**src/rtl/retire_free_list_pkg.sv**
```systemverilog
// Shared constants and types for the retire-side physical-register free list.
// Retire word layout is shared with the ROB: {valid, rd_old, data, rd}.
package retire_free_list_pkg;

  localparam int NUM_PREGS = 64;
  localparam int NUM_AREGS = 32;
  localparam int TAG_W     = $clog2(NUM_PREGS);
  localparam int PTR_W     = TAG_W + 1;
  localparam int CNT_W     = 7;

  localparam int RETIRE_WIDTH   = 45;
  localparam int RETIRE_VALID   = 44;
  localparam int RETIRE_OLD_HI  = 43;
  localparam int RETIRE_OLD_LO  = 38;
  localparam int RETIRE_DATA_HI = 37;
  localparam int RETIRE_DATA_LO = 6;
  localparam int RETIRE_RD_HI   = 5;
  localparam int RETIRE_RD_LO   = 0;

  typedef struct packed {
    logic             en;
    logic [TAG_W-1:0] tag;
  } free_req_t;

  // Initial FIFO contents: the unmapped tags NUM_AREGS.. fill the first slots.
  function automatic logic [TAG_W-1:0] reset_entry(input int idx);
    logic [TAG_W-1:0] v;
    if (idx < NUM_PREGS - NUM_AREGS) begin
      v = TAG_W'(NUM_AREGS + idx);
    end else begin
      v = {TAG_W{1'b0}};
    end
    return v;
  endfunction

endpackage

```
**src/rtl/retire_decode.sv**
```systemverilog
// Splits two retire words into free-enable/tag pairs, filtering p0 and
// (with FREELIST_DBLFREE_CHECK_EN) tags already present in the free list.
module retire_decode
  import retire_free_list_pkg::*;
(
`ifdef FREELIST_DBLFREE_CHECK_EN
  input  logic [NUM_PREGS-1:0]    i_in_list,
`endif
  input  logic [RETIRE_WIDTH-1:0] i_retire0,
  input  logic [RETIRE_WIDTH-1:0] i_retire1,
  output free_req_t               o_free0,
  output free_req_t               o_free1,
  output logic                    o_dup_err
);

  logic             w_raw0_en;
  logic             w_raw1_en;
  logic [TAG_W-1:0] w_tag0;
  logic [TAG_W-1:0] w_tag1;
  logic             w_dup0;
  logic             w_dup1;
  logic             w_unused_fields;

  assign w_tag0    = i_retire0[RETIRE_OLD_HI:RETIRE_OLD_LO];
  assign w_tag1    = i_retire1[RETIRE_OLD_HI:RETIRE_OLD_LO];
  assign w_raw0_en = i_retire0[RETIRE_VALID] && (w_tag0 != {TAG_W{1'b0}});
  assign w_raw1_en = i_retire1[RETIRE_VALID] && (w_tag1 != {TAG_W{1'b0}});

  assign w_unused_fields = ^{i_retire0[RETIRE_DATA_HI:RETIRE_RD_LO],
                             i_retire1[RETIRE_DATA_HI:RETIRE_RD_LO]};

`ifdef FREELIST_DBLFREE_CHECK_EN
  // A kept retire0 tag counts as already listed for retire1.
  assign w_dup0 = w_raw0_en && i_in_list[w_tag0];
  assign w_dup1 = w_raw1_en && (i_in_list[w_tag1] ||
                                (w_raw0_en && !w_dup0 && (w_tag1 == w_tag0)));
`else
  assign w_dup0 = 1'b0;
  assign w_dup1 = 1'b0;
`endif

  assign o_free0.en  = w_raw0_en && !w_dup0;
  assign o_free0.tag = w_tag0;
  assign o_free1.en  = w_raw1_en && !w_dup1;
  assign o_free1.tag = w_tag1;
  assign o_dup_err   = w_dup0 || w_dup1;

endmodule

```
**src/rtl/retire_free_list.sv**
```systemverilog
// Circular free list of physical tags: up to two frees from retire, one alloc
// to rename per cycle. Optional duplicate-free check: FREELIST_DBLFREE_CHECK_EN.
module retire_free_list
  import retire_free_list_pkg::*;
(
  input  logic                    i_clk,
  input  logic                    i_rst_n,
  input  logic                    i_alloc_req,
  output logic [TAG_W-1:0]        o_alloc_tag,
  output logic                    o_alloc_valid,
  input  logic [RETIRE_WIDTH-1:0] i_retire0,
  input  logic [RETIRE_WIDTH-1:0] i_retire1,
  output logic [CNT_W-1:0]        o_free_count,
  output logic                    o_err
);

  logic [TAG_W-1:0] r_mem [NUM_PREGS];
  logic [PTR_W-1:0] r_head;
  logic [PTR_W-1:0] r_tail;
  logic [CNT_W-1:0] r_count;
  logic             r_err;

  free_req_t        w_free0;
  free_req_t        w_free1;
  logic             w_dup_err;
  logic             w_alloc;
  logic [CNT_W-1:0] w_room;
  logic [CNT_W-1:0] w_need1;
  logic             w_keep0;
  logic             w_keep1;
  logic             w_ovf_err;
  logic [CNT_W-1:0] w_n_free;
  logic             w_wr0_en;
  logic             w_wr1_en;
  logic [TAG_W-1:0] w_wr0_tag;
  logic [TAG_W-1:0] w_wr0_idx;
  logic [TAG_W-1:0] w_wr1_idx;

`ifdef FREELIST_DBLFREE_CHECK_EN
  logic [NUM_PREGS-1:0] r_in_list;
  logic [NUM_PREGS-1:0] w_in_list_next;
`endif

  retire_decode u_decode (
`ifdef FREELIST_DBLFREE_CHECK_EN
    .i_in_list (r_in_list),
`endif
    .i_retire0 (i_retire0),
    .i_retire1 (i_retire1),
    .o_free0   (w_free0),
    .o_free1   (w_free1),
    .o_dup_err (w_dup_err)
  );

  assign o_alloc_valid = (r_count != {CNT_W{1'b0}});
  assign o_alloc_tag   = r_mem[r_head[TAG_W-1:0]];
  assign o_free_count  = r_count;
  assign o_err         = r_err;

  assign w_alloc = i_alloc_req && o_alloc_valid;

  // Room is judged against the pre-alloc count; retire0 claims space first.
  assign w_room    = CNT_W'(NUM_PREGS) - r_count;
  assign w_need1   = w_keep0 ? CNT_W'(2) : CNT_W'(1);
  assign w_keep0   = w_free0.en && (w_room != {CNT_W{1'b0}});
  assign w_keep1   = w_free1.en && (w_room >= w_need1);
  assign w_ovf_err = (w_free0.en && !w_keep0) || (w_free1.en && !w_keep1);
  assign w_n_free  = CNT_W'(w_keep0) + CNT_W'(w_keep1);

  assign w_wr0_en  = w_keep0 || w_keep1;
  assign w_wr1_en  = w_keep0 && w_keep1;
  assign w_wr0_tag = w_keep0 ? w_free0.tag : w_free1.tag;
  assign w_wr0_idx = r_tail[TAG_W-1:0];
  assign w_wr1_idx = r_tail[TAG_W-1:0] + TAG_W'(1);

`ifdef FREELIST_DBLFREE_CHECK_EN
  // Membership: clear the popped tag, then mark the newly written ones.
  always_comb begin
    w_in_list_next = r_in_list;
    if (w_alloc) begin
      w_in_list_next[o_alloc_tag] = 1'b0;
    end else begin
      w_in_list_next = w_in_list_next;
    end
    if (w_wr0_en) begin
      w_in_list_next[w_wr0_tag] = 1'b1;
    end else begin
      w_in_list_next = w_in_list_next;
    end
    if (w_wr1_en) begin
      w_in_list_next[w_free1.tag] = 1'b1;
    end else begin
      w_in_list_next = w_in_list_next;
    end
  end

  always_ff @(posedge i_clk or negedge i_rst_n) begin
    if (!i_rst_n) begin
      r_in_list <= {{(NUM_PREGS-NUM_AREGS){1'b1}}, {NUM_AREGS{1'b0}}};
    end else begin
      r_in_list <= w_in_list_next;
    end
  end
`endif

  always_ff @(posedge i_clk or negedge i_rst_n) begin
    if (!i_rst_n) begin
      for (int i = 0; i < NUM_PREGS; i++) begin
        r_mem[i] <= reset_entry(i);
      end
    end else begin
      if (w_wr0_en) begin
        r_mem[w_wr0_idx] <= w_wr0_tag;
      end
      if (w_wr1_en) begin
        r_mem[w_wr1_idx] <= w_free1.tag;
      end
    end
  end

  // Pointers carry a wrap bit above the index; count is kept separately.
  always_ff @(posedge i_clk or negedge i_rst_n) begin
    if (!i_rst_n) begin
      r_head  <= {PTR_W{1'b0}};
      r_tail  <= PTR_W'(NUM_PREGS - NUM_AREGS);
      r_count <= CNT_W'(NUM_PREGS - NUM_AREGS);
      r_err   <= 1'b0;
    end else begin
      r_head  <= r_head + PTR_W'(w_alloc);
      r_tail  <= r_tail + PTR_W'(w_n_free);
      r_count <= r_count + w_n_free - CNT_W'(w_alloc);
      r_err   <= r_err || w_dup_err || w_ovf_err;
    end
  end

endmodule

```
**config.mk**
```make
export PLATFORM = asap7
export DESIGN_NAME = retire_free_list
export DESIGN_NICKNAME = d
export VERILOG_FILES = /design/src/rtl/retire_free_list_pkg.sv /design/src/rtl/retire_decode.sv /design/src/rtl/retire_free_list.sv
export SDC_FILE = /design/constraint.sdc
export NUM_CORES = 1
export LEC_CHECK = 0
export CELL_PAD_IN_SITES_DETAIL_PLACEMENT = 1
export CELL_PAD_IN_SITES_GLOBAL_PLACEMENT = 1
export CORE_MARGIN = 2
export CORE_UTILIZATION = 40
export CORNER = TC
export DETAILED_ROUTE_END_ITERATION = 8
export DONT_BUFFER_PORTS = 1
export PLACE_DENSITY_LB_ADDON = 0.1
export SYNTH_ARGS = -nofsm -noshare
export SYNTH_HDL_FRONTEND = slang
export SYNTH_HIERARCHICAL = 1
export SYNTH_MINIMUM_KEEP_SIZE = 0
export SYNTH_SLANG_ARGS = --single-unit
```
**constraint.sdc**
```tcl
# times in ps, capacitances in fF
create_clock -name i_clk -period 760 [get_ports i_clk]
set_clock_uncertainty 15 [all_clocks]
set_input_delay 114 -clock i_clk [delete_from_list [all_inputs] [get_ports i_clk]]
set_output_delay 114 -clock i_clk [all_outputs]
set_load 0.5 [all_outputs]
```
==> results of run 1 <==
[final cells by class]
cell class	instances	area [um^2]	area share
Clock buffer	42	10.3	0.0265
Clock inverter	5	0.452	0.00116
Inverter	359	15.7	0.0403
Multi-Input combinational cell	1610	177	0.453
Sequential cell	404	153	0.393
Tap cell	278	8.11	0.0208
Tie cell	405	17.7	0.0455
Timing Repair Buffer	57	7.52	0.0193
[cells by family after synthesis]
logic type	count (synthesis)	synth area share
compound gates	957	0.319
xor+xnor	21	0.00920
fa+ha+maj	2	0.00112
buf+inv	620	0.0988
flops	404	0.418
other cells	2	0.000239
simple gates	630	0.153
[per-stage QoR]
stage               total power, mW  area (um^2)
detailed placement             3.04          378
global route                   3.69          390
CTS                            3.56          389
floorplan                      2.74          384
global placement               3.02          378
finish                         3.59          390
[what timing repair did]
item / 4_1_cts / 5_1_grt
hold buffers: 2 / 0
endpoints found under the setup margin: 0 / 0
hold endpoints to repair: 54 / 0
[report_power, final]
part           leakage, nW  switching (mW)  internal, mW  total [mW]
logic                  175            1.02         0.839        1.86
clock network         16.3           0.243         0.284       0.527
registers             66.1           0.205         0.996        1.20
total                  257            1.47          2.12        3.59
[routing by layer]
layer  GRT usage  up-vias
M2         0.282    17800
M7             0        -
M6             0        0
M5        0.0164        0
M4        0.0248      136
M3         0.262     2379
M1             -     9713
[cell usage in the layout, fill, tap and decap left out, types with 4 or more instances in the layout]
cell type / instances
AO22x1: 21
OA211x2: 216
AO33x2: 12
BUFx8: 5
BUFx10: 9
XNOR2x2: 20
OAI21x1: 30
AO21x1: 163
OA33x2: 11
OR4x1: 9
AND4x1: 7
AOI21x1: 60
BUFx16f: 24
OA222x2: 7
OR3x1: 89
AND3x1: 167
AND2x2: 65
AOI221x1: 4
INVx1: 358
AO222x2: 81
OR2x2: 24
DFFASRHQNx1: 404
AO221x2: 6
NAND2x1: 234
BUFx24: 5
TIEHIx1: 404
BUFx6f: 8
AO32x1: 145
NOR2x2: 5
AO221x1: 100
BUFx2: 9
NOR2x1: 21
AO31x2: 7
AO21x2: 7
OA21x2: 69
BUFx3: 39
AO22x2: 8
[worst max-delay path by stage]
stage / endpoint / slack [ps] / cells after the start
after floorplan: o_free_count[6] / 226 / 14
after global placement: r_mem[84] / 182 / 8
after detailed placement: r_mem[171] / 177 / 8
after CTS: o_alloc_tag[2] / 75 / 7
after global routing: o_alloc_tag[2] / 50 / 7
final: o_alloc_tag[3] / 49 / 7
[state kept, by name (all words and copies together) (netlist names)]
| register | flops |
|---|---|
| r_tail | 6 |
| r_mem | 384 |
| o_err | 1 |
| r_head | 6 |
| o_free_count | 7 |
==> impl_results.md, run 1 <==
* Worst Path Max Fanout at 50
* Post-DRT Antenna Nets at 0
* Clock sink total at 404
* Final hold violation count at 0
* Worst Path Required at 631 ps
* Hold Crit Start: i_retire1[38]
* Min Hold Slack at 9.44 ps
* R2r startpoint: o_free_count[1]
* Slew Viols, Final at 0
* Worst hold endpoint: r_mem[150]
* Cell with the most instances after synthesis: DFFASRHQNx1
* Gate Count Post-Synth at 2636
* Drt first-iter violations at 1163
* Fmax at 1.41 GHz
* Ys flop type: DFFASRHQNx1
* Fin crit share at 0.936
* Final Critical Period at 711 ps
* Post-synth top area share at 0.418
* Hold path depth at 1
* Clock tree buffer depth at 3
* Final global-route overflow total at 0
* CP top delay family: flip-flops
* Vias in the first global route at 25900
* Slew headroom at 0.115
* Port bufs at 0
* Synth Warn # at 33
* Largest net degree at the start of global routing at 177
* N_diodes at 0
* Ratio of cells with drive above 1 in the final layout at 0.226
* Worst-Margin Slew at 283 ps
* Total negative slack at 0 ps
* Cells on worst reg2reg path at 7
* PnR worst setup slack at 48.9 ps
* Post-synth top cells: DFFASRHQNx1 (404), INVx1 (359), NAND2x1 (234), BUFx2 (228), OA211x2 (216)
* Hold Crit Class: primary input to flip-flop
* M2 WL at 4470 um
* CP Class: flip-flop to output pin
* Max Cap Viol at 0
* Final Instance Count excl. Fillers at 3160
* Flop2flop setup slack at 161 ps
* Global-route wire length before repair at 17500 um
* Synth area leader: DFFASRHQNx1
* Worst skew pair latency at 103 ps
* RSZ-0062 raised after global routing: false
* Synth area leaders: DFFASRHQNx1 (42%), OA211x2 (6.9%), NAND2x1 (5.6%)
* Core Util, Final at 0.431
* WL M4 at 1370 um
* Core area at 905 um^2
* Power Density at 9200 nW/um^2
* Syn Area/Cell at 0.139 um^2
* Setup Buffers After CTS at 0
* Largest stage delay, worst path at 162 ps
* Drt total wl at 12500 um
* Height of the die at 34.2 um
* CTS tree: built
* # fillers at 5513
* Area grow syn2layout at 6.47%
* Top Metal Used: M5
* Initial Util at 0.405
* Post-Syn Area at 366 um^2
* Cell variety after synth at 48
* Total number of vias at 30000
* Dpl ws at 177 ps
* Gp weighted congestion at 0.597
* Post-DR wirelength/cell at 3.95 um
* Final Setup Violations at 0
* CP max-delay cell: DFFASRHQNx1
* Post-layout net count at 2958
* Worst r2r dst: r_mem[323]
* Seq/Total Area, Yosys at 0.418
* Die area at 1170 um^2
* GRT Util Overall at 0.121
* # rows at 111
* CTS HTree Levels at 1
* Root Buffer: BUFx8
* #FFs+latches synth at 404
* Ys async rst share at 1.00
* DIE WIDTH at 34.2 um
* Post-cts sizing count at 0
* TritonCTS Buffers at 26
* Status: complete, no violations
* Buf/Inv on CP at 2
* Pleak at 257 nW
* Worst setup path start: r_head[1]
* Worst-path clk slew at 22 ps
* Drt via density at 9.51
* Placed Cells at 3109
* VDD IR max at 2860 uV
* Worst setup EP type: output pin
* HPWL after detailed placement at 7880 um
* Ports at 108
* CP Data Arrival Time at 582 ps
* Drc violations at 0
* Worst Setup Start Kind: flip-flop
* CP Cell Sequence: BUFx10 -> BUFx3 -> NAND2x1 -> OA211x2 -> OR3x1 -> AO221x1 -> AO31x2
* First-pass DRT Iterations at 7
* Length of routed M3 wiring at 6400 um
Power figures use the tool's default switching activity.
==> run 2: changes to the inputs <==
--- a/config.mk
+++ b/config.mk
@@ -12,7 +12,7 @@
 export CORNER = TC
 export DETAILED_ROUTE_END_ITERATION = 8
 export DONT_BUFFER_PORTS = 1
-export PLACE_DENSITY_LB_ADDON = 0.1
+export PLACE_DENSITY_LB_ADDON = 0.2
 export SYNTH_ARGS = -nofsm -noshare
 export SYNTH_HDL_FRONTEND = slang
 export SYNTH_HIERARCHICAL = 1
==> run 2 against run 1 <==
Via count about the same. Worst hold slack better by 2.6 ps. Fmax is 9.9% higher. Combinational power about the same. Global-route usage is 0.34 points lower. Sequential share of layout area increased by 0.31 points. Clock power shrank 6.8%. Non-clock buffer count is 8 lower. Flip-flop and latch count stayed put. Die area stayed put. Critical endpoint is now o_alloc_tag[0]. Largest power group unchanged.
==> impl_results.md, run 2 (synthesized netlist as in run 1, its figures left out) <==
* Height of the die at 34.2 um
* Slew headroom at 0.171
* Post-cts sizing count at 0
* Area grow syn2layout at 5.63%
* Status: complete, no violations
* TritonCTS Buffers at 24
* Total negative slack at 0 ps
* Worst-Margin Slew at 265 ps
* Worst Setup Start Kind: flip-flop
* Max Cap Viol at 0
* Post-DR wirelength/cell at 3.86 um
* Fin crit share at 0.851
* Hold Crit Start: i_retire1[38]
* Drt via density at 9.55
* Overall power at 3.53 mW
* First-pass DRT Iterations at 5
* CP max-delay cell: INVx1
* Drc violations at 0
* Design Area, Final at 387 um^2
* CP Cell Sequence: BUFx3 -> INVx1 -> BUFx3 -> OR3x1 -> AO33x2 -> OA21x2 -> AO31x2
* Root Buffer: BUFx8
* Final Setup Violations at 0
* Largest net degree at the start of global routing at 111
* Worst Path Max Fanout at 29
* Fmax at 1.55 GHz
* Total number of vias at 30100
* Worst skew pair latency at 99 ps
* Worst setup EP type: output pin
* Gp weighted congestion at 0.607
* Die area at 1170 um^2
* Worst setup path start: r_head[3]
* # rows at 111
* Core Util, Final at 0.427
* Worst Path Required at 631 ps
* Most used cell, CP: BUFx3
* Dpl ws at 142 ps
* Max FFs per register at 384
* PnR worst setup slack at 113 ps
* Hold Crit Class: primary input to flip-flop
* Port bufs at 0
* Biggest register: r_mem
* Most frequent cells in the layout: DFFASRHQNx1 (404), TIEHIx1 (404), INVx1 (358)
* Setup Buffers After CTS at 0
* Min Hold Slack at 12.0 ps
* GRT Util Overall at 0.118
* Placed Cells at 3104
* Drt total wl at 12200 um
* CP Data Arrival Time at 518 ps
* Slew Viols, Final at 0
* HPWL after detailed placement at 7630 um
* RSZ-0062 raised after global routing: false
* Pleak at 252 nW
* Placed Area at 377 um^2
* Final global-route overflow total at 0
* R2r startpoint: o_free_count[1]
* Initial Util at 0.405
* Clock tree buffer depth at 3
* Ratio of cells with drive above 1 in the final layout at 0.222
* Post-layout net count at 2948
* Worst-path clk slew at 18 ps
* Final Instance Count excl. Fillers at 3147
* Final Critical Period at 647 ps
* Clock sink total at 404
* Core area at 905 um^2
* VDD IR max at 4630 uV
* # hold bufs at CTS at 1
* Power Density at 9120 nW/um^2
* N_diodes at 0
* Final hold violation count at 0
* CP Class: flip-flop to output pin
* CTS tree: built
* Ports at 108
* Vias in the first global route at 25500
* CTS HTree Levels at 1
* Drt first-iter violations at 1168
* DIE WIDTH at 34.2 um
* Largest stage delay, worst path at 76 ps
* Global-route wire length before repair at 17100 um
* Post-DRT Antenna Nets at 0
* # fillers at 5517
run 2: cell count changes in the layout (fill, tap and decap cells not counted):
cell / before / now
BUFx10: 9 / 6
INVx4: 1 / 2
BUFx8: 5 / 7
BUFx6f: 8 / 10
BUFx24: 5 / 1
BUFx3: 39 / 35
BUFx16f: 24 / 22
BUFx2: 9 / 8
INVx8: 1 / 0
INVx3: 3 / 0
run 2: path summary, 6_finish.rpt:
kind / to / slack [ps] / depth (start not counted)
setup / recovery: o_alloc_tag[0] / 113 / 7
hold / removal: r_mem[42] / 12 / 1
setup reg to reg: r_mem[341] / 153 / 7
hold reg to reg: r_mem[199] / 44 / 1
max in group asynchronous: o_free_count[5] / 442 / 3
min in group asynchronous: r_mem[352] / 24 / 2
run 2: final cells by class:
class,instances,area (um^2),share of cell area
tie cells,405,17.7,0.0458
well taps,278,8.11,0.0210
flip-flops and latches,404,153,0.396
clock inverters,2,0.175,0.000453
multi-input cells,1610,177,0.457
inverters,359,15.7,0.0407
repair buffers,49,5.44,0.0141
clock buffers,40,9.61,0.0249
run 2: report_power, final:
group	total, mW	switching, mW	internal (mW)
clock network	0.491	0.230	0.261
logic	1.84	1.01	0.829
registers	1.20	0.202	0.995
run 2: critical path, delay by kind of cell (launching register included):
family          cells  cell delay [ps]
flops               1               55
compound gates      3              100
simple gates        1               51
buf+inv             3              190
run 2: per-layer routing:
layer  wire [um]  up-vias  GRT usage
M7             0        -          0
M6             5        0   0.000464
M3          6090     2755      0.248
M2          4260    17400      0.282
M5           172        6     0.0116
M1             -     9690          -
M4          1620      153     0.0280
==> run 3: changes to the inputs <==
==> constraint.sdc (replaced) <==
# times in ps, capacitances in fF
create_clock -name i_clk -period 760 [get_ports i_clk]
set_clock_uncertainty 15 [all_clocks]
set_input_delay 76 -clock i_clk [delete_from_list [all_inputs] [get_ports i_clk]]
set_output_delay 76 -clock i_clk [all_outputs]
set_load 0.5 [all_outputs]
==> run 3 against run 2 <==
Fmax is 3.0% lower. Worst hold slack better by 0.33 ps. Clock power hardly changed. Flip-flop and latch count stayed put. Die area stayed put. Highest routed layer is now M7.
==> impl_results.md, run 3 (synthesized netlist as in run 1, its figures left out) <==
* Worst-Margin Slew at 276 ps
* Core area at 905 um^2
* R2r startpoint: o_free_count[2]
* Max FFs per register at 384
* Gp weighted congestion at 0.609
* Hold Crit Start: i_retire0[42]
* Post-layout net count at 2976
* CP Class: flip-flop to output pin
* Slew headroom at 0.138
* Initial Util at 0.405
* Internal at 2.08 mW
* Hold path depth at 3
* Worst Path Required at 669 ps
* N_diodes at 0
* Drt first-iter violations at 1233
* Placed Area at 377 um^2
* Largest stage delay, worst path at 114 ps
* CP Data Arrival Time at 576 ps
* Worst-path clk slew at 17 ps
* Slew Viols, Final at 0
* Drt via density at 9.74
* Design Area, Final at 389 um^2
* Worst r2r dst: r_mem[158]
* Cells on worst reg2reg path at 8
* Status: complete, no violations
* Final global-route overflow total at 0
* Final hold violation count at 0
* First-pass DRT Iterations at 4
* Worst Setup Start Kind: flip-flop
* Worst hold endpoint: r_mem[40]
* Clock power share at 0.138
* Pleak at 254 nW
* RSZ-0062 raised after global routing: false
* VDD IR max at 3080 uV
* Largest net degree at the start of global routing at 135
* Sw Ratio at 0.415
* Clock sink total at 404
* # fillers at 5531
* Drt total wl at 13000 um
* Reg power frac at 0.337
* Ports at 108
* Die area at 1170 um^2
* Hold Crit Class: primary input to flip-flop
* CP Cell Sequence: BUFx6f -> OA211x2 -> OR3x1 -> AO33x2 -> OA21x2 -> AO31x2
* Power Density at 9140 nW/um^2
* Port bufs at 0
* # rows at 111
* Worst skew pair latency at 102 ps
* CP max-delay cell: DFFASRHQNx1
* CTS tree: built
* TritonCTS Buffers at 24
* Flop2flop setup slack at 138 ps
* PnR worst setup slack at 93.2 ps
* Max Cap Viol at 0
* Final Setup Violations at 0
* HPWL after detailed placement at 7600 um
* Fmax at 1.50 GHz
* Total number of vias at 30900
* Post-DRT Antenna Nets at 0
* Ratio of cells with drive above 1 in the final layout at 0.230
* Gate power share at 0.526
* Root Buffer: BUFx8
* Worst Path Max Fanout at 95
* Final Critical Period at 667 ps
* Clock tree buffer depth at 3
* Area grow syn2layout at 6.26%
* Height of the die at 34.2 um
* CTS HTree Levels at 1
* Fin crit share at 0.877
* Dpl ws at 159 ps
* Biggest register: r_mem
* Most frequent cells in the layout: DFFASRHQNx1 (404), TIEHIx1 (404), INVx1 (358)
* GRT Util Overall at 0.126
* Global-route wire length before repair at 18000 um
* DIE WIDTH at 34.2 um
* Total negative slack at 0 ps
* NetSw at 1.48 mW
* Vias in the first global route at 26100
* Post-DR wirelength/cell at 4.09 um
* Drc violations at 0
* Worst setup EP type: output pin
-- run 3: changes by cell type in the layout (fill, tap and decap cells not counted), sizes merged --
cell,change
INV,+9
BUF,+20
-- run 3: how the worst max path moves through the flow --
stage                    start               to  slack (ps)
2_1_floorplan    i_retire0[39]  o_free_count[6]         264
3_3_place_gp   o_free_count[1]        r_mem[82]         168
3_5_place_dp   o_free_count[1]        r_mem[83]         159
4_1_cts              r_head[1]   o_alloc_tag[1]         140
5_1_grt              r_head[1]   o_alloc_tag[2]          99
6_report             r_head[1]   o_alloc_tag[4]          93
-- run 3: worst max-delay path, delay by kind of cell (launching register included) --
| kind | cells | cell delay (ps) |
|---|---|---|
| flops | 1 | 114 |
| buf+inv | 1 | 57 |
| compound gates | 4 | 184 |
| simple gates | 1 | 36 |
-- run 3: routing by layer --
layer | track usage | vias up | wire [um]
M5 | 0.0242 | 15 | 398
M1 | - | 9747 | -
M7 | 0.00198 | - | 23
M6 | 0.0000516 | 5 | 10
M3 | 0.262 | 2880 | 6410
M4 | 0.0399 | 290 | 1820
M2 | 0.286 | 18000 | 4340
-- run 3: layout make-up --
type | count | area [um^2] | area share
repair buffers | 77 | 7.89 | 0.0203
clock inverters | 11 | 0.948 | 0.00244
clock buffers | 32 | 8.69 | 0.0223
well taps | 278 | 8.11 | 0.0208
inverters | 359 | 15.7 | 0.0404
tie cells | 405 | 17.7 | 0.0455
flip-flops and latches | 404 | 153 | 0.394
multi-input cells | 1610 | 177 | 0.454
-- run 3: power by group through the flow --
stage	sequential, mW	combinational, mW	clock, mW
2_1_floorplan	1.16	1.58	0
3_3_place_gp	1.21	1.79	0
3_5_place_dp	1.21	1.81	0
4_1_cts	1.20	1.83	0.491
5_1_grt	1.21	1.92	0.508
6_report	1.20	1.87	0.490
-- run 3: repair_timing --
item                                   4_1_cts  5_1_grt
setup buffers                                0        0
gates resized for setup                      0        0
endpoints found under the hold margin      293        0
hold buffers                                29        0
-- run 3: metrics by stage --
stage,power (mW),instances,utilization,hold WS (ps)
2_1_floorplan,2.74,3039,-,34.3
3_3_place_gp,3.00,3103,0.416,43.0
3_5_place_dp,3.02,3103,0.416,44.9
4_1_cts,3.52,3175,0.429,1.35
5_1_grt,3.64,3176,0.430,8.41
6_report,3.55,3176,0.430,12.3
